==> config.mk <==
export PLATFORM = asap7
export DESIGN_NAME = alu_mc_flat
export DESIGN_NICKNAME = d
export VERILOG_FILES = /design/src/rtl/alu_mc_pkg.sv /design/src/rtl/alu_mc_if.sv /design/src/rtl/alu_mc_iter.sv /design/src/rtl/alu_mc.sv /design/src/flat_wrapper.sv
export SDC_FILE = /design/constraint.sdc
export NUM_CORES = 1
export LEC_CHECK = 0
export BUFFER_PORTS_ARGS = -buffer_cell BUFx4_ASAP7_75t_R
export CORE_ASPECT_RATIO = 0.6
export CORE_MARGIN = 1
export CORE_UTILIZATION = 25
export CORNER = WC
export DETAILED_ROUTE_END_ITERATION = 6
export HOLD_SLACK_MARGIN = 6.0
export PLACE_DENSITY = 0.49
export SLEW_MARGIN = 15
export SYNTH_ARGS = -nofsm -noshare
export SYNTH_HDL_FRONTEND = slang
export SYNTH_SLANG_ARGS = --single-unit
==> constraint.sdc <==
# times in ps, capacitances in fF
create_clock -name clk -period 1306 [get_ports clk]
set_input_delay 130.6 -clock clk [delete_from_list [all_inputs] [get_ports clk]]
set_output_delay 130.6 -clock clk [all_outputs]
set_load 2 [all_outputs]
==> src/rtl/alu_mc_pkg.sv <==
// Shared opcodes, FSM states and opcode-class helpers for alu_mc.
// Divider opcodes are iterative only when ALU_MC_DIV_EN is defined.
package alu_mc_pkg;

  localparam logic [3:0] OP_AND   = 4'b0000;
  localparam logic [3:0] OP_OR    = 4'b0001;
  localparam logic [3:0] OP_ADD   = 4'b0010;
  localparam logic [3:0] OP_SLTU  = 4'b0011;
  localparam logic [3:0] OP_XOR   = 4'b0100;
  localparam logic [3:0] OP_NOR   = 4'b0101;
  localparam logic [3:0] OP_SUB   = 4'b0110;
  localparam logic [3:0] OP_SLT   = 4'b0111;
  localparam logic [3:0] OP_SLL   = 4'b1000;
  localparam logic [3:0] OP_SRL   = 4'b1001;
  localparam logic [3:0] OP_SRA   = 4'b1010;
  localparam logic [3:0] OP_MUL   = 4'b1100;
  localparam logic [3:0] OP_MULHU = 4'b1101;
  localparam logic [3:0] OP_DIVU  = 4'b1110;
  localparam logic [3:0] OP_REMU  = 4'b1111;

  typedef enum logic [1:0] {
    IDLE = 2'd0,
    BUSY = 2'd1,
    DONE = 2'd2
  } state_t;

  function automatic logic is_iterative(input logic [3:0] op);
`ifdef ALU_MC_DIV_EN
    return op inside {OP_MUL, OP_MULHU, OP_DIVU, OP_REMU};
`else
    return op inside {OP_MUL, OP_MULHU};
`endif
  endfunction

`ifdef ALU_MC_DIV_EN
  function automatic logic is_div(input logic [3:0] op);
    return op inside {OP_DIVU, OP_REMU};
  endfunction
`endif

endpackage

==> src/rtl/alu_mc_if.sv <==
// Operand/result handshake bundle between the ID/EX latch, alu_mc and writeback.
interface alu_mc_if #(
  parameter int unsigned DATA_WIDTH = 32
);
  logic                  in_valid;
  logic                  in_ready;
  logic [DATA_WIDTH-1:0] A;
  logic [DATA_WIDTH-1:0] B;
  logic [3:0]            ALUop;
  logic                  out_valid;
  logic                  out_ready;
  logic [DATA_WIDTH-1:0] Result;
  logic                  Overflow;
  logic                  CarryOut;
  logic                  Zero;

  modport master (
    output in_valid, A, B, ALUop, out_ready,
    input  in_ready, out_valid, Result, Overflow, CarryOut, Zero
  );

  modport slave (
    input  in_valid, A, B, ALUop, out_ready,
    output in_ready, out_valid, Result, Overflow, CarryOut, Zero
  );
endinterface

==> src/rtl/alu_mc_iter.sv <==
// Iterative datapath: radix-2 shift-add multiplier and, with ALU_MC_DIV_EN,
// a restoring divider; one bit per clock, DATA_WIDTH clocks per operation.
module alu_mc_iter #(
  parameter int unsigned DATA_WIDTH = 32
) (
  input  logic                  clk,
  input  logic                  rst,
  input  logic                  start,
  input  logic [3:0]            op,
  input  logic [DATA_WIDTH-1:0] A,
  input  logic [DATA_WIDTH-1:0] B,
  output logic                  done,
  output logic [DATA_WIDTH-1:0] result
);
  import alu_mc_pkg::*;

  localparam int unsigned W  = DATA_WIDTH;
  localparam int unsigned CW = $clog2(W);

  logic            busy;
  logic [CW-1:0]   cnt;
  logic [2*W-1:0]  acc, acc_src, acc_step;
  logic [W-1:0]    opnd, opnd_src;
  logic [3:0]      op_r;
  logic [W:0]      hi_sum;
`ifdef ALU_MC_DIV_EN
  logic            div_mode;
  logic [W:0]      rem_sh, diff;
`endif

  // The first iteration runs on the accept edge straight from the operands,
  // so the last one lands one clock before the top registers the result.
  always_comb begin
    acc_src  = acc;
    opnd_src = opnd;
    if (start) begin
      acc_src  = {{W{1'b0}}, B};
      opnd_src = A;
`ifdef ALU_MC_DIV_EN
      if (is_div(op)) begin
        acc_src  = {{W{1'b0}}, A};
        opnd_src = B;
      end
`endif
    end
  end

  always_comb begin
    hi_sum   = {1'b0, acc_src[2*W-1:W]} + (acc_src[0] ? {1'b0, opnd_src} : '0);
    acc_step = {hi_sum, acc_src[W-1:1]};
`ifdef ALU_MC_DIV_EN
    div_mode = start ? is_div(op) : is_div(op_r);
    rem_sh   = {acc_src[2*W-1:W], acc_src[W-1]};
    diff     = rem_sh - {1'b0, opnd_src};
    if (div_mode) begin
      acc_step = diff[W] ? {rem_sh[W-1:0], acc_src[W-2:0], 1'b0}
                         : {diff[W-1:0],   acc_src[W-2:0], 1'b1};
    end
`endif
  end

  always_ff @(posedge clk or posedge rst) begin
    if (rst) begin
      busy <= 1'b0;
      done <= 1'b0;
      cnt  <= '0;
      acc  <= '0;
      opnd <= '0;
      op_r <= '0;
    end else begin
      done <= 1'b0;
      if (start) begin
        busy <= 1'b1;
        cnt  <= CW'(1);
        acc  <= acc_step;
        opnd <= opnd_src;
        op_r <= op;
      end else if (busy) begin
        acc <= acc_step;
        cnt <= cnt + 1'b1;
        if (cnt == CW'(W - 1)) begin
          busy <= 1'b0;
          done <= 1'b1;
        end
      end
    end
  end

  // acc holds {high, low} for multiply and {remainder, quotient} for divide.
  always_comb begin
    result = acc[W-1:0];
    if (op_r == OP_MULHU) result = acc[2*W-1:W];
`ifdef ALU_MC_DIV_EN
    if (op_r == OP_REMU) result = acc[2*W-1:W];
    if (op_r == OP_DIVU && opnd == '0) result = '1;
`endif
  end

endmodule

==> src/rtl/alu_mc.sv <==
// Multi-cycle ALU: valid/ready on both sides, registered Result and flags,
// iterative MUL/MULHU (DIVU/REMU when ALU_MC_DIV_EN is defined).
module alu_mc #(
  parameter int unsigned DATA_WIDTH = 32,
  parameter int unsigned SHAMT_W    = $clog2(DATA_WIDTH)
) (
  input logic     clk,
  input logic     rst,
  alu_mc_if.slave bus
);
  import alu_mc_pkg::*;

  localparam int unsigned W = DATA_WIDTH;

  state_t             state, state_nxt;
  logic               in_ready, accept, op_iter, iter_start, iter_done;
  logic [W-1:0]       iter_result, sc_result, res_q;
  logic               sc_ovf, sc_cout, ovf_q, cout_q, zero_q;
  logic [W:0]         sum_add, sum_sub;
  logic               ovf_add, ovf_sub, borrow;
  logic [SHAMT_W-1:0] shamt;

  assign op_iter    = is_iterative(bus.ALUop);
  assign in_ready   = (state == IDLE) || (state == DONE && bus.out_ready);
  assign accept     = bus.in_valid && in_ready;
  assign iter_start = accept && op_iter;
  assign shamt      = bus.B[SHAMT_W-1:0];

  assign sum_add = {1'b0, bus.A} + {1'b0, bus.B};
  assign sum_sub = {1'b0, bus.A} + {1'b0, ~bus.B} + {{W{1'b0}}, 1'b1};
  assign ovf_add = (bus.A[W-1] == bus.B[W-1]) && (sum_add[W-1] != bus.A[W-1]);
  assign ovf_sub = (bus.A[W-1] != bus.B[W-1]) && (sum_sub[W-1] != bus.A[W-1]);
  assign borrow  = ~sum_sub[W];

  always_comb begin
    sc_result = '0;
    sc_ovf    = 1'b0;
    sc_cout   = 1'b0;
    case (bus.ALUop)
      OP_AND:  sc_result = bus.A & bus.B;
      OP_OR:   sc_result = bus.A | bus.B;
      OP_XOR:  sc_result = bus.A ^ bus.B;
      OP_NOR:  sc_result = ~(bus.A | bus.B);
      OP_ADD: begin
        sc_result = sum_add[W-1:0];
        sc_ovf    = ovf_add;
        sc_cout   = sum_add[W];
      end
      OP_SUB: begin
        sc_result = sum_sub[W-1:0];
        sc_ovf    = ovf_sub;
        sc_cout   = borrow;
      end
      OP_SLT: begin
        sc_result = {{(W-1){1'b0}}, sum_sub[W-1] ^ ovf_sub};
        sc_ovf    = ovf_sub;
        sc_cout   = borrow;
      end
      OP_SLTU: begin
        sc_result = {{(W-1){1'b0}}, borrow};
        sc_cout   = borrow;
      end
      OP_SLL:  sc_result = bus.A << shamt;
      OP_SRL:  sc_result = bus.A >> shamt;
      OP_SRA:  sc_result = $unsigned($signed(bus.A) >>> shamt);
      default: sc_result = '0;
    endcase
  end

  alu_mc_iter #(
    .DATA_WIDTH(W)
  ) u_iter (
    .clk    (clk),
    .rst    (rst),
    .start  (iter_start),
    .op     (bus.ALUop),
    .A      (bus.A),
    .B      (bus.B),
    .done   (iter_done),
    .result (iter_result)
  );

  always_ff @(posedge clk or posedge rst) begin
    if (rst) state <= IDLE;
    else     state <= state_nxt;
  end

  always_comb begin
    state_nxt = state;
    case (state)
      IDLE: if (accept) state_nxt = op_iter ? BUSY : DONE;
      BUSY: if (iter_done) state_nxt = DONE;
      DONE: begin
        if (accept)             state_nxt = op_iter ? BUSY : DONE;
        else if (bus.out_ready) state_nxt = IDLE;
      end
      default: state_nxt = IDLE;
    endcase
  end

  // Result registers only change on a new single-cycle accept or iterative
  // completion, so they hold while the consumer stalls.
  always_ff @(posedge clk or posedge rst) begin
    if (rst) begin
      res_q  <= '0;
      ovf_q  <= 1'b0;
      cout_q <= 1'b0;
      zero_q <= 1'b0;
    end else if (accept && !op_iter) begin
      res_q  <= sc_result;
      ovf_q  <= sc_ovf;
      cout_q <= sc_cout;
      zero_q <= (sc_result == '0);
    end else if (state == BUSY && iter_done) begin
      res_q  <= iter_result;
      ovf_q  <= 1'b0;
      cout_q <= 1'b0;
      zero_q <= (iter_result == '0);
    end
  end

  assign bus.in_ready  = in_ready;
  assign bus.out_valid = (state == DONE);
  assign bus.Result    = res_q;
  assign bus.Overflow  = ovf_q;
  assign bus.CarryOut  = cout_q;
  assign bus.Zero      = zero_q;

endmodule
==> src/flat_wrapper.sv <==
// flat-port wrapper written by rule: the top's interface ports become plain ports
module alu_mc_flat import alu_mc_pkg::*;
#(
  parameter int unsigned DATA_WIDTH = 32,
  parameter int unsigned SHAMT_W    = $clog2(DATA_WIDTH)
)
  (clk, rst, bus_in_valid, bus_A, bus_B, bus_ALUop, bus_out_ready, bus_in_ready, bus_out_valid, bus_Result, bus_Overflow, bus_CarryOut, bus_Zero);
  alu_mc_if #(.DATA_WIDTH(DATA_WIDTH)) bus_i ();
  input logic clk;
  input logic rst;
  input wire logic [$bits(bus_i.in_valid)-1:0] bus_in_valid;
  input wire logic [$bits(bus_i.A)-1:0] bus_A;
  input wire logic [$bits(bus_i.B)-1:0] bus_B;
  input wire logic [$bits(bus_i.ALUop)-1:0] bus_ALUop;
  input wire logic [$bits(bus_i.out_ready)-1:0] bus_out_ready;
  output wire logic [$bits(bus_i.in_ready)-1:0] bus_in_ready;
  output wire logic [$bits(bus_i.out_valid)-1:0] bus_out_valid;
  output wire logic [$bits(bus_i.Result)-1:0] bus_Result;
  output wire logic [$bits(bus_i.Overflow)-1:0] bus_Overflow;
  output wire logic [$bits(bus_i.CarryOut)-1:0] bus_CarryOut;
  output wire logic [$bits(bus_i.Zero)-1:0] bus_Zero;
  assign bus_i.in_valid = bus_in_valid;
  assign bus_i.A = bus_A;
  assign bus_i.B = bus_B;
  assign bus_i.ALUop = bus_ALUop;
  assign bus_i.out_ready = bus_out_ready;
  assign bus_in_ready = bus_i.in_ready;
  assign bus_out_valid = bus_i.out_valid;
  assign bus_Result = bus_i.Result;
  assign bus_Overflow = bus_i.Overflow;
  assign bus_CarryOut = bus_i.CarryOut;
  assign bus_Zero = bus_i.Zero;
  alu_mc #(.DATA_WIDTH(DATA_WIDTH), .SHAMT_W(SHAMT_W)) u_core (.clk(clk), .rst(rst), .bus(bus_i));
endmodule
# == After elaboration in Yosys (flattened, before gate mapping) ==
# Cells that the tools add are included.
# op_classes
addsub,5
n_eq_ne,23
shift,3
muxes,30
n_bitwise,7
n_reduce_logical,19
# ops
operator,n
32-bit one-hot mux with 11 select lines,1
64-bit two-way mux,3
32-bit two-way mux,5
32-bit by 32-bit adder with 33-bit output,3
32-bit zero test,2
32-bit NOT,2
33-bit by 1-bit adder with 33-bit output (second input constant),1
32-bit AND,1
32-bit OR,1
32-bit by 5-bit left shift with 32-bit output,1
32-bit by 5-bit right shift with 32-bit output,1
32-bit by 5-bit >>> shifter with 32-bit output,1
32-bit XOR,1
4-bit == test (second input constant),6
4-bit by 3-bit == test with 1-bit output (second input constant),4
1-bit two-way mux,11
2-bit two-way mux,5
5-bit two-way mux,2
4-bit by 2-bit == test with 1-bit output (second input constant),2
1-bit logical AND,7
2-bit one-hot mux with 3 select lines,1
2-bit nonzero test,3
5-bit by 1-bit adder with 5-bit output (second input constant),1
5-bit == test (second input constant),1
18 further kinds,21
# totals
register_bits,144
in_bits,72
output_inout_bits,37
wordCells,98

# == Depth between registers and ports, before layout ==
# Gate-level depths: netlist (run 1).
# depth
word_depth,10
depth_mapped,21
mapped_depth_nobuf,15

# == By module ==
# A second synthesis (run 1) with hierarchy kept.
# hier_totals
cells_unflattened,2919
hier_area_um2,336.900
# by_module_without_submodules
module,instances,cells_each,area_each_um2,seq_area_each_um2
alu_mc,1,1892,205.593,14.026
alu_mc_iter,1,1027,131.307,40.562

# == Least setup slack after synthesis (run 1) ==
# OpenSTA, ideal clock, no wires.
# synth_path
path_kind,input port to flip-flop
from,input bus_ALUop[1]
to,register u_core.u_iter.acc[59]
setup_ps,34.9
arrival_time_ps,1063.5
required_ps,1271.1
setup_slack_ps,207.6
cell_stages,21
n_path_buf,7
path_cell_list,BUFx3 INVx2 AND3x1 BUFx3 BUFx2 BUFx2 BUFx2 BUFx2 BUFx2 NOR2x1 FAx1 AOI221x1 OA22x2 AO32x1 AND2x2 AO221x1 AO21x1 AO21x1 AO21x1 XOR2x2 AO21x1
# synth_via
elab_chain_cells,8
elab_cells_between_ends,11
classes_between,add/sub: 1; eq/ne: 2; mux: 5; reduce/logical: 3
# synth_lines
element,line_no,source
"start, declared",flat_wrapper.sv:14,input wire logic [$bits(bus_i.ALUop)-1:0] bus_ALUop;
4-bit == test,alu_mc_pkg.sv:31,"return op inside {OP_MUL, OP_MULHU};"
2-bit nonzero test (*),alu_mc_pkg.sv:31,
1-bit logical AND (*),alu_mc.sv:26,assign iter_start = accept && op_iter;
32-bit two-way mux / 64-bit two-way mux (equally long branches),alu_mc_iter.sv:36,if (start) begin
32-bit two-way mux,alu_mc_iter.sv:49,"hi_sum = {1'b0, acc_src[2*W-1:W]} + (acc_src[0] ? {1'b0, opnd_src} : '0);"
32-bit by 32-bit adder with 33-bit output,alu_mc_iter.sv:49,
64-bit two-way mux,alu_mc_iter.sv:78,end else if (busy) begin
64-bit two-way mux,alu_mc_iter.sv:72,if (start) begin
"end signal, assigned",alu_mc_iter.sv:75,acc <= acc_step;
"end signal, assigned",alu_mc_iter.sv:79,acc <= acc_step;
"end, declared",alu_mc_iter.sv:22,"logic [2*W-1:0] acc, acc_src, acc_step;"
# Mark *: on every way between the ends. The rest lies on a longest branch, timed or not. The select of a mux whose other input is x is not followed.
# A chain may end at the register's enable or synchronous reset.

# == Final worst setup path (run 1) ==
# layout_path
from,register u_core.state[0]
to,register u_core.u_iter.acc[62]
# layout_via
elab_chain_cells,10
elab_cells_between_ends,13
classes_between,add/sub: 1; eq/ne: 1; mux: 5; reduce/logical: 6
# layout_lines
element,line_no,source
"start, declared",alu_mc.sv:15,"state_t state, state_nxt;"
"start signal, assigned",alu_mc.sv:85,else state <= state_nxt;
2-bit == test,alu_mc.sv:24,assign in_ready = (state == IDLE) || (state == DONE && bus.out_ready);
1-bit logical AND,alu_mc.sv:24,
1-bit logical OR (*),alu_mc.sv:24,
1-bit logical AND (*),alu_mc.sv:25,assign accept = bus.in_valid && in_ready;
1-bit logical AND (*),alu_mc.sv:26,
32-bit two-way mux / 64-bit two-way mux (equally long branches),alu_mc_iter.sv:36,
32-bit two-way mux,alu_mc_iter.sv:49,
32-bit by 32-bit adder with 33-bit output,alu_mc_iter.sv:49,
64-bit two-way mux,alu_mc_iter.sv:78,
64-bit two-way mux,alu_mc_iter.sv:72,
# Marks and branches as above.

==> metrics.md, run 1 <==
| Metric | Value |
|---|---|
| Internal | `560.1 µW` |
| Reg2Reg Launch Point | `u_core.state[0]` |
| Reg area | `54.59 µm²` |
| Synth Instances | `2789` |
| Relative slew slack | `15.93%` |
| Max VDD drop | `1.697 mV` |
| Gpl congestion | `0.7196` |
| Simple-Gate Fraction of Synth Area | `27.37%` |
| Clock Root Buffer | `BUFx16f` |
| Hold Path Depth | `1` |
| Depth of the worst register-to-register path | `13` |
| Combinational power share | `62.9%` |
| Worst-skew pair later-pin latency | `97 ps` |
| DP Wirelength | `11.02 mm` |
| Final Max Slew Viols | `0` |
| Pre-CTS setup slack | `280.2 ps` |
| WL/cell | `4.370 µm` |
| Max-cap violation count | `0` |
| Clock share of power | `16.6%` |
| Clock-pin slew on the worst setup and hold paths | `18 ps` |
| Overall routing resource usage | `10.76%` |
| Compound-Gate Fraction of Synth Area | `37.85%` |
| First-pass GRT wire length | `18.21 mm` |
| Clk sink count | `144` |
| Slew @ Worst Pin | `269.0 ps` |
| Worst hold path class | `register to register` |
| CORE AREA | `1293 µm²` |
| Most frequent cells in the layout | `AO21x1, NAND2x1, OA211x2` |
| DRT antenna net count | `0` |
| CTS Hold Bufs | `0` |
| Power Density | `2790 nW/µm²` |
| Fin crit share | `75.52%` |
| Synth area leaders | `DFFASRHQNx1, AO21x1, OA211x2` |
| Fin. Hold Viols | `0` |
| Inserted Clock Buffers | `17` |
| Flops & latches, synth | `144` |
| Vias per cell | `10.02` |
| Total grt overflow | `0` |
| Placement Cell Area | `335.6 µm²` |
| Leading area contributor after synthesis | `DFFASRHQNx1` |
| Ports | `109` |
| Initial core utilization | `25.12%` |
| Switching pwr | `397.0 µW` |
| Final cell count without fillers | `3135` |
| Largest net degree at the start of global routing | `77` |
| Pleak | `3.483 µW` |
| Initial DRT Pass Iterations | `5` |
| Worst min-delay path startpoint | `u_core.u_iter.op_r[2]` |
| Run status | `complete, no violations` |
| Startpoint types | `register` |
| Worst setup path class | `register to register` |
| Final worst slack | `319.8 ps` |
| Synth top area share | `16.81%` |
| Tmin final | `986.2 ps` |
| Die Ht | `29.92 µm` |
| DRC viols | `0` |
| Synth Warn # | `1` |
| DP Cell Count | `3104` |
| Register area share after synthesis | `16.81%` |
| Setup violations, final | `0` |
| Asr flop ratio synth | `100.0%` |
| # rows | `103` |
| R2R setup slack | `320 ps` |
| H-tree depth | `4` |
| Setup crit end kind | `register` |
| Clock Skews | `10.94 ps` |
| Post-synthesis adder-cell area fraction | `3.057%` |
| Number of global-route vias before repair | `23900` |
| RSZ-0062 raised after global routing | `no` |
| Die width | `48.53 µm` |
| Fin nets | `2940` |
| CTS Buffer Depth | `2` |
| Max Freq | `1.014 GHz` |
| Fillers | `5976` |
| Share of cells above drive strength 1 | `36.39%` |
| Via count | `31420` |
| Worst-path fanout max | `55` |
| Post-synth cell types | `47` |
| Seq pwr share | `20.5%` |
| Die ar. | `1452 µm²` |
| Post CTS Setup Buffer Count | `0` |
| Port Buffers | `108` |
| Multi-input logic area | `244.2 µm²` |
| Xor and xnor area share after synthesis | `6.923%` |
| Area Growth Syn to Fin | `6.016%` |
| Reg2reg end | `u_core.u_iter.acc[62]` |
| CTS tree | `done` |
| Hold EP | `u_core.u_iter.op_r[2]` |
| WL final | `13.70 mm` |
| Setup TNS | `0 ps` |
| Main flop type after synthesis | `DFFASRHQNx1` |
| Sw frac | `41.33%` |
| Worst EP arrival | `1047 ps` |
| Utilization after layout | `26.63%` |
| Synthesized area | `324.8 µm²` |
| Synth Area per Inst | `0.1164 µm²` |
| Most common cell after layout, fill and taps aside | `AO21x1` |
| DR iter-0 viols | `1031` |
| Design Area, Final | `344.3 µm²` |
| Largest family of logic cells by synthesized area | `compound AO/OA/AOI/OAI gates` |
| Antenna fix cells | `0` |
| PostCTS Resize Cnt | `0` |
| Critical Path RT | `1366 ps` |
logic make-up (layout without fill, tap and decap cells):
family,count (synthesis),after routing
XOR/XNOR,140,140
flip-flops,144,144
adder cells (fa/ha/maj),74,74
other,1,144
AO/OA/AOI/OAI,1036,1036
buffers and inverters,424,369
AND/OR/NAND/NOR,970,970
per-stage QoR:
step                hold slack, ps  total power [µW]
finish                       87.97             960.6
global route                 84.15             989.8
CTS                          74.54             953.7
detailed placement           87.33             792.3
global placement             87.80             794.0
floorplan                    83.55             693.4
layout make-up:
type | instances | area share [%]
Clock inverter | 12 | 0.3007
Inverter | 190 | 2.456
Clock buffer | 19 | 2.236
Sequential cell | 144 | 15.86
Tie cell | 144 | 1.829
Timing Repair Buffer | 148 | 4.209
Tap cell | 258 | 2.185
Multi-Input combinational cell | 2220 | 70.93
cells in the mapped netlist, types with 5 or more instances:
cell type,count
NAND3x1,12
OR4x1,40
AND2x2,161
MAJx2,71
AO221x1,65
OR5x1,16
AO22x1,16
AO31x2,18
NOR2x1,161
BUFx2,211
OA31x2,11
AND3x1,82
AND4x1,36
AOI211x1,20
OR3x1,119
NAND2x1,243
AOI21x1,53
DFFASRHQNx1,144
NOR3x1,10
AOI221x1,18
XNOR2x2,89
AO21x1,287
AOI22x1,25
OA211x2,191
AND5x1,22
INVx1,187
OR2x2,67
BUFx3,20
OAI21x1,85
OA22x2,18
OA21x2,145
XOR2x2,49
AO32x1,36
OAI22x1,9
OA221x2,7
AO211x2,11
OA222x2,5
OA33x2,11
worst max-delay path, stage by stage, from the launching register on:
cell	delay, ps
DFFASRHQNx1	114
OA211x2	111
AND3x1	76
BUFx5	85
OR4x1	75
AO221x1	52
OA211x2	71
OA211x2	65
OR4x1	68
AO21x1	44
NAND2x1	34
AO21x1	40
XOR2x1	32
OA21x2	32
worst max path at each step:
stage	start	endpoint	cells past startpoint
final	u_core.state[0]	u_core.u_iter.acc[62]	13
after global routing	u_core.state[0]	u_core.u_iter.acc[62]	13
after CTS	u_core.state[0]	u_core.u_iter.acc[62]	13
after detailed placement	bus_ALUop[1]	u_core.u_iter.acc[63]	14
after global placement	bus_ALUop[1]	u_core.u_iter.acc[59]	14
after floorplan	bus_ALUop[1]	u_core.u_iter.acc[59]	21
routing by layer:
metal	track usage [%]	up-vias	wire length (µm)
M4	7.153	284	2607
M3	15.69	3263	4938
M5	0.9734	22	214
M2	29.49	17670	5883
M1	-	10190	-
M7	0	-	0
M6	0.3368	0	56
sequential cells by signal (all words and copies together), names as in the netlist:
signal	cells
u_core.u_iter.busy	1
u_core.bus.CarryOut	1
u_core.bus.Result	32
u_core.u_iter.acc	64
u_core.bus.Zero	1
u_core.u_iter.cnt	5
u_core.u_iter.opnd	32
u_core.bus.Overflow	1
u_core.state	2
u_core.u_iter.op_r	4
u_core.u_iter.done	1
power groups by stage:
stage / logic [µW] / registers [µW] / clock network (µW)
3_5_place_dp: 594 / 199 / 0
3_3_place_gp: 595 / 199 / 0
2_1_floorplan: 502 / 191 / 0
5_1_grt: 625 / 200 / 165
6_report: 604 / 197 / 159
4_1_cts: 596 / 197 / 161
No activity file was read; power rests on OpenSTA's default activity.
==> run 2, diff against run 1 <==
--- a/config.mk
+++ b/config.mk
@@ -12,7 +12,7 @@
 export CORNER = WC
 export DETAILED_ROUTE_END_ITERATION = 6
 export HOLD_SLACK_MARGIN = 6.0
-export PLACE_DENSITY = 0.49
+export PLACE_DENSITY = 0.5
 export SLEW_MARGIN = 15
 export SYNTH_ARGS = -nofsm -noshare
 export SYNTH_HDL_FRONTEND = slang
==> constraint.sdc (replaced) <==
# times in ps, capacitances in fF
create_clock -name clk -period 810 [get_ports clk]
set_input_delay 81 -clock clk [delete_from_list [all_inputs] [get_ports clk]]
set_output_delay 81 -clock clk [all_outputs]
set_load 2 [all_outputs]
==> run 2 against run 1 <==
- non-clock buffer count grew 348
- combinational power grew 72%
- largest power group unchanged
- clock power grew 68%
- critical endpoint unchanged
- sequential share of layout area shrank 1.2 points
- sequential cell count is the same
- clock-buffer cell count grew 3
- total power grew 69%
- via count grew 4.3%
- fmax grew 24%
- final area grew 8.5%
- utilization grew 2.3 points
- first-iteration DRC count shrank 12%
==> metrics.md, run 2 (same netlist as run 1, synthesis figures left out) <==
| Metric | Value |
|---|---|
| Levels on crit path | `15` |
| Max-cap violation count | `0` |
| CORE AREA | `1293 µm²` |
| Gpl congestion | `0.7220` |
| Port Buffers | `108` |
| Initial DRT Pass Iterations | `5` |
| Worst hold path class | `input pin to asynchronous set/reset pin` |
| Number of global-route vias before repair | `25780` |
| Slew @ Worst Pin | `237.0 ps` |
| Run status | `complete, no violations` |
| H-tree depth | `4` |
| Largest net degree at the start of global routing | `59` |
| Die width | `48.53 µm` |
| Most frequent cells in the layout | `BUFx2, AO21x1, NAND2x1` |
| Clock Root Buffer | `BUFx16f` |
| Critical Path Start | `u_core.state[1]` |
| Startpoint types | `register` |
| Most common cell after layout, fill and taps aside | `BUFx2` |
| M2 Use GR | `29.77%` |
| CTS tree | `done` |
| CTS Buffer Depth | `2` |
| Critical path cell sequence | `BUFx2, OAI21x1, OR4x1, BUFx2, BUFx4f, AOI21x1, OR4x1, OA211x2, OA211x2, OR4x1, AO21x1, NAND2x1, AO21x1, XOR2x1, OA21x2` |
| Depth of the worst register-to-register path | `15` |
| DRC viols | `0` |
| Max reg flops | `64` |
| WL/cell | `4.103 µm` |
| First-pass GRT wire length | `19.11 mm` |
| Pre-CTS setup slack | `-21.92 ps` |
| Fin. Hold Viols | `0` |
| Reg2reg end | `u_core.u_iter.acc[62]` |
| Final worst slack | `16.36 ps` |
| Total grt overflow | `0` |
| Vias per cell | `9.409` |
| Worst EP arrival | `855 ps` |
| Die ar. | `1452 µm²` |
| DR iter-0 viols | `906` |
| Setup crit end kind | `register` |
| Fillers | `6087` |
| Worst-path fanout max | `15` |
| RSZ-0062 raised after global routing | `yes` |
| R2R setup slack | `16 ps` |
| Utilization after layout | `28.88%` |
| Largest Register | `u_core.u_iter.acc` |
| Setup violations, final | `0` |
| Worst path bufs/invs | `3` |
| Most frequent CP cell | `OR4x1` |
| Fin crit share | `97.98%` |
| Reg2Reg Launch Point | `u_core.state[1]` |
| Most used routing layer | `M2` |
| Worst setup path class | `register to register` |
| Power Density | `4355 nW/µm²` |
| M4 Use GR | `9.091%` |
| Via count | `32780` |
| Routing usage on M3 | `16.14%` |
| # rows | `103` |
| Max VDD drop | `2.244 mV` |
| WL final | `14.30 mm` |
| Die Ht | `29.92 µm` |
| CP top delay family | `compound AO/OA/AOI/OAI gates` |
| Critical Path RT | `871 ps` |
| Crit path largest cell delay | `90 ps` |
| Area Growth Syn to Fin | `15.00%` |
| Final Max Slew Viols | `0` |
| DP Wirelength | `11.93 mm` |
| Critical Path End | `u_core.u_iter.acc[62]` |
| Share of cells above drive strength 1 | `43.40%` |
| Clock-pin slew on the worst setup and hold paths | `19 ps` |
| Initial core utilization | `25.12%` |
| Clk sink count | `144` |
| Clock Skews | `15.03 ps` |
| Antenna fix cells | `0` |
| Overall routing resource usage | `11.27%` |
| Worst-skew pair later-pin latency | `101 ps` |
| Fin nets | `3288` |
| Max Freq | `1.260 GHz` |
| Inserted Clock Buffers | `17` |
| Pleak | `3.991 µW` |
| DRT antenna net count | `0` |
| Worst path slowest cell | `DFFASRHQNx1` |
| Ports | `109` |
| Relative slew slack | `25.94%` |
| Tmin final | `793.6 ps` |
[run 2: cell types whose count changed in the layout (fill, tap and decap cells not counted), moves of 2 or more]
cell / previous run / this run
BUFx2: 23 / 304
BUFx6f: 1 / 40
BUFx3: 8 / 37
BUFx10: 1 / 5
BUFx5: 9 / 7
INVx3: 5 / 3
[run 2: through the flow]
| stage | area [µm²] | total power [µW] | TNS (ps) | cells | hold slack, ps |
|---|---|---|---|---|---|
| global placement | 363.4 | 1342 | -36.63 | 3444 | 86.90 |
| finish | 373.5 | 1627 | 0 | 3484 | 25.81 |
| detailed placement | 363.4 | 1341 | -46.59 | 3444 | 86.65 |
| CTS | 372.5 | 1610 | 0 | 3476 | 15.55 |
| floorplan | 332.1 | 1117 | -525.8 | 2932 | 83.55 |
| global route | 373.5 | 1672 | -5.746 | 3484 | 24.47 |
[run 2: layout make-up]
cell class | count | area [µm²] | share of cell area, %
tie cells | 144 | 6.299 | 1.686
multi-input cells | 2220 | 244.3 | 65.41
well taps | 258 | 7.523 | 2.014
clock buffers | 22 | 8.209 | 2.198
flip-flops and latches | 144 | 54.59 | 14.62
clock inverters | 10 | 0.8894 | 0.2381
repair buffers | 496 | 43.22 | 11.57
inverters | 190 | 8.456 | 2.264
[run 2: power by group]
group | switching [µW] | internal [µW] | leakage, µW | total [µW]
clock | 82.0 | 184 | 0.198 | 267
sequential | 68.8 | 251 | 0.349 | 320
combinational | 511 | 525 | 3.44 | 1040
[run 2: repair_timing]
item | 4_1_cts | 5_1_grt
hold buffers | 0 | 0
endpoints found under the setup margin | 0 | 10
setup buffers | 0 | 7
resized for setup | 0 | 12
[run 2: worst min path at each step]
stage	to	slack, ps
after global routing	u_core.u_iter.op_r[1]	24
after CTS	u_core.u_iter.op_r[1]	16
after detailed placement	u_core.u_iter.op_r[3]	87
final	u_core.u_iter.op_r[1]	26
after global placement	u_core.u_iter.op_r[3]	87
after floorplan	u_core.u_iter.op_r[2]	84
[run 2: metal layers]
layer | vias up | wire (µm)
M2 | 18330 | 5890
M3 | 3316 | 5082
M4 | 228 | 3058
M7 | - | 0
M5 | 30 | 208
M1 | 10880 | -
M6 | 0 | 57
==> run 3, diff against run 2 <==
--- a/config.mk
+++ b/config.mk
@@ -5,14 +5,15 @@
 export SDC_FILE = /design/constraint.sdc
 export NUM_CORES = 1
 export LEC_CHECK = 0
-export BUFFER_PORTS_ARGS = -buffer_cell BUFx4_ASAP7_75t_R
 export CORE_ASPECT_RATIO = 0.6
 export CORE_MARGIN = 1
 export CORE_UTILIZATION = 25
 export CORNER = WC
 export DETAILED_ROUTE_END_ITERATION = 6
+export DONT_BUFFER_PORTS = 1
 export HOLD_SLACK_MARGIN = 6.0
-export PLACE_DENSITY = 0.5
+export PLACE_DENSITY = 0.49
+export RECOVER_POWER = 50
 export SLEW_MARGIN = 15
 export SYNTH_ARGS = -nofsm -noshare
 export SYNTH_HDL_FRONTEND = slang
==> constraint.sdc (replaced) <==
# times in ps, capacitances in fF
create_clock -name clk -period 810 [get_ports clk]
set_input_delay 243 -clock clk [delete_from_list [all_inputs] [get_ports clk]]
set_output_delay 243 -clock clk [all_outputs]
set_load 2 [all_outputs]
==> run 3 against run 2 <==
- the run now ends with capacitance limit, slew limit, setup timing unresolved
- final area up 2.9%
- clock power fell by 2%
- critical endpoint is now u_core.bus.Zero
- critical path type is now input pin to register
- via count up 2.5%
==> metrics.md, run 3 (same netlist as run 1, synthesis figures left out) <==
| Metric | Value |
|---|---|
| Clock Root Buffer | `BUFx16f` |
| Slew @ Worst Pin | `818.6 ps` |
| Max Freq | `1.093 GHz` |
| M4 Wirelength | `3.329 mm` |
| Tmin final | `915.2 ps` |
| Critical Path RT | `867 ps` |
| Initial core utilization | `25.12%` |
| Die ar. | `1452 µm²` |
| Power Density | `4293 nW/µm²` |
| Relative slew slack | `-155.8%` |
| Die Ht | `29.92 µm` |
| Clock Skews | `17.04 ps` |
| Gpl congestion | `0.7077` |
| Pleak | `4.164 µW` |
| Worst-path fanout max | `62` |
| Fillers | `6058` |
| Total grt overflow | `0` |
| Crit path largest cell delay | `70 ps` |
| Switching pwr | `652.8 µW` |
| Pwr Total | `1649 µW` |
| Initial DRT Pass Iterations | `5` |
| Die width | `48.53 µm` |
| Most common cell after layout, fill and taps aside | `BUFx2` |
| CTS Hold Bufs | `0` |
| Internal | `992.3 µW` |
| Startpoint types | `input pin` |
| DRC viols | `0` |
| Inserted Clock Buffers | `17` |
| Antenna fix cells | `0` |
| Fin nets | `3448` |
| Pre-CTS setup slack | `-199.3 ps` |
| Worst path bufs/invs | `1` |
| First-pass GRT wire length | `19.65 mm` |
| Clk sink count | `144` |
| Sw frac | `39.58%` |
| Setup violations, final | `19` |
| Setup TNS | `-746.2 ps` |
| Vias per cell | `9.224` |
| Combinational power share | `64.9%` |
| Fin crit share | `113.0%` |
| M2 WL | `6.003 mm` |
| Worst-skew pair later-pin latency | `102 ps` |
| DRT antenna net count | `0` |
| Most frequent CP cell | `AND4x1` |
| Max-cap violation count | `1` |
| RSZ-0062 raised after global routing | `yes` |
| Worst hold path class | `register to register` |
| Max VDD drop | `2.373 mV` |
| Worst min-delay path startpoint | `u_core.u_iter.op_r[3]` |
| Worst setup path class | `input pin to register` |
| Multi-input logic area | `245.2 µm²` |
| Failing checks | `capacitance limit, slew limit, setup timing` |
| Largest net degree at the start of global routing | `152` |
| DR iter-0 viols | `1068` |
| Fin. Hold Viols | `0` |
| Reg area | `54.59 µm²` |
| Port Buffers | `0` |
| Critical path cell sequence | `BUFx24, OR2x2, OA211x2, AO21x2, AO221x1, AOI22x1, AND4x1, AND5x1, AND4x1, AND5x2, AND3x1, AND4x1, OA22x2` |
| Hold_ws | `88.77 ps` |
| Run status | `finished with violations` |
| # rows | `103` |
| WL/cell | `4.076 µm` |
| Worst EP arrival | `973 ps` |
| Number of global-route vias before repair | `26030` |
| Ports | `109` |
| Critical Path Start | `bus_B[1]` |
| CTS tree | `done` |
| Overall routing resource usage | `11.68%` |
| H-tree depth | `4` |
| WL final | `14.85 mm` |
| Clock share of power | `15.8%` |
| Share of cells above drive strength 1 | `46.43%` |
| Largest Register | `u_core.u_iter.acc` |
| Max reg flops | `64` |
| Worst path slowest cell | `AO221x1` |
| Routed wl M3 | `5.154 mm` |
| Final worst slack | `-105.2 ps` |
| CORE AREA | `1293 µm²` |
| CP top delay family | `simple AND/OR/NAND/NOR gates` |
| Final Max Slew Viols | `66` |
| Via count | `33610` |
| Most frequent cells in the layout | `BUFx2, AO21x1, NAND2x1` |
| Reg2Reg Launch Point | `u_core.state[1]` |
| Setup crit end kind | `register` |
| Area Growth Syn to Fin | `18.30%` |
| CTS Buffer Depth | `2` |
| Clock-pin slew on the worst setup and hold paths | `18 ps` |
| DP Wirelength | `12.10 mm` |
| Seq pwr share | `19.2%` |
[run 3: area by class of cell]
class	instances	area share, %
inverter	190	2.235
sequential	144	14.21
clock buffer	22	2.068
tie	144	1.639
multi-input combinational	2220	63.82
tap	258	1.958
clock inverter	10	0.2467
timing repair buffer	656	13.82
[run 3: layer usage]
| layer | up-vias | GRT usage (%) | part of all wire, % |
|---|---|---|---|
| M3 | 3415 | 16.39 | 35 |
| M6 | 0 | 0.2189 | 0.37 |
| M4 | 238 | 9.838 | 22 |
| M7 | - | 0 | 0 |
| M5 | 26 | 1.621 | 2.1 |
| M2 | 18730 | 30.46 | 40 |
| M1 | 11200 | - | - |
[run 3: timing repair]
item,4_1_cts,5_1_grt
resized for setup,29,13
pin swaps,33,15
cloned,2,2
endpoints found under the setup margin,16,28
setup buffers,7,0
[run 3: final timing paths]
kind,cells after the start,to,slack (ps)
worst max-delay path,13,u_core.bus.Zero,-105
worst min-delay path,1,u_core.u_iter.op_r[3],89
worst max register to register,13,u_core.u_iter.acc[63],-6
worst min register to register,1,u_core.u_iter.op_r[3],89
max in group asynchronous,2,u_core.u_iter.opnd[3],40
min in group asynchronous,1,u_core.u_iter.op_r[2],337
[run 3: metrics by stage]
step	cell area [µm²]	util [%]	instances
CTS	383.0	29.62	3641
global route	384.2	29.71	3644
detailed placement	372.4	28.80	3600
finish	384.2	29.71	3644
floorplan	333.3	-	2932
global placement	372.4	28.80	3600
[run 3: power by group through the flow]
stage / Sequential, µW / Clock [µW] / Combinational (µW)
after CTS: 316 / 263 / 1050
after global routing: 321 / 271 / 1110
final: 317 / 261 / 1070
after detailed placement: 318 / 0 / 1040
after floorplan: 307 / 0 / 811
after global placement: 318 / 0 / 1040
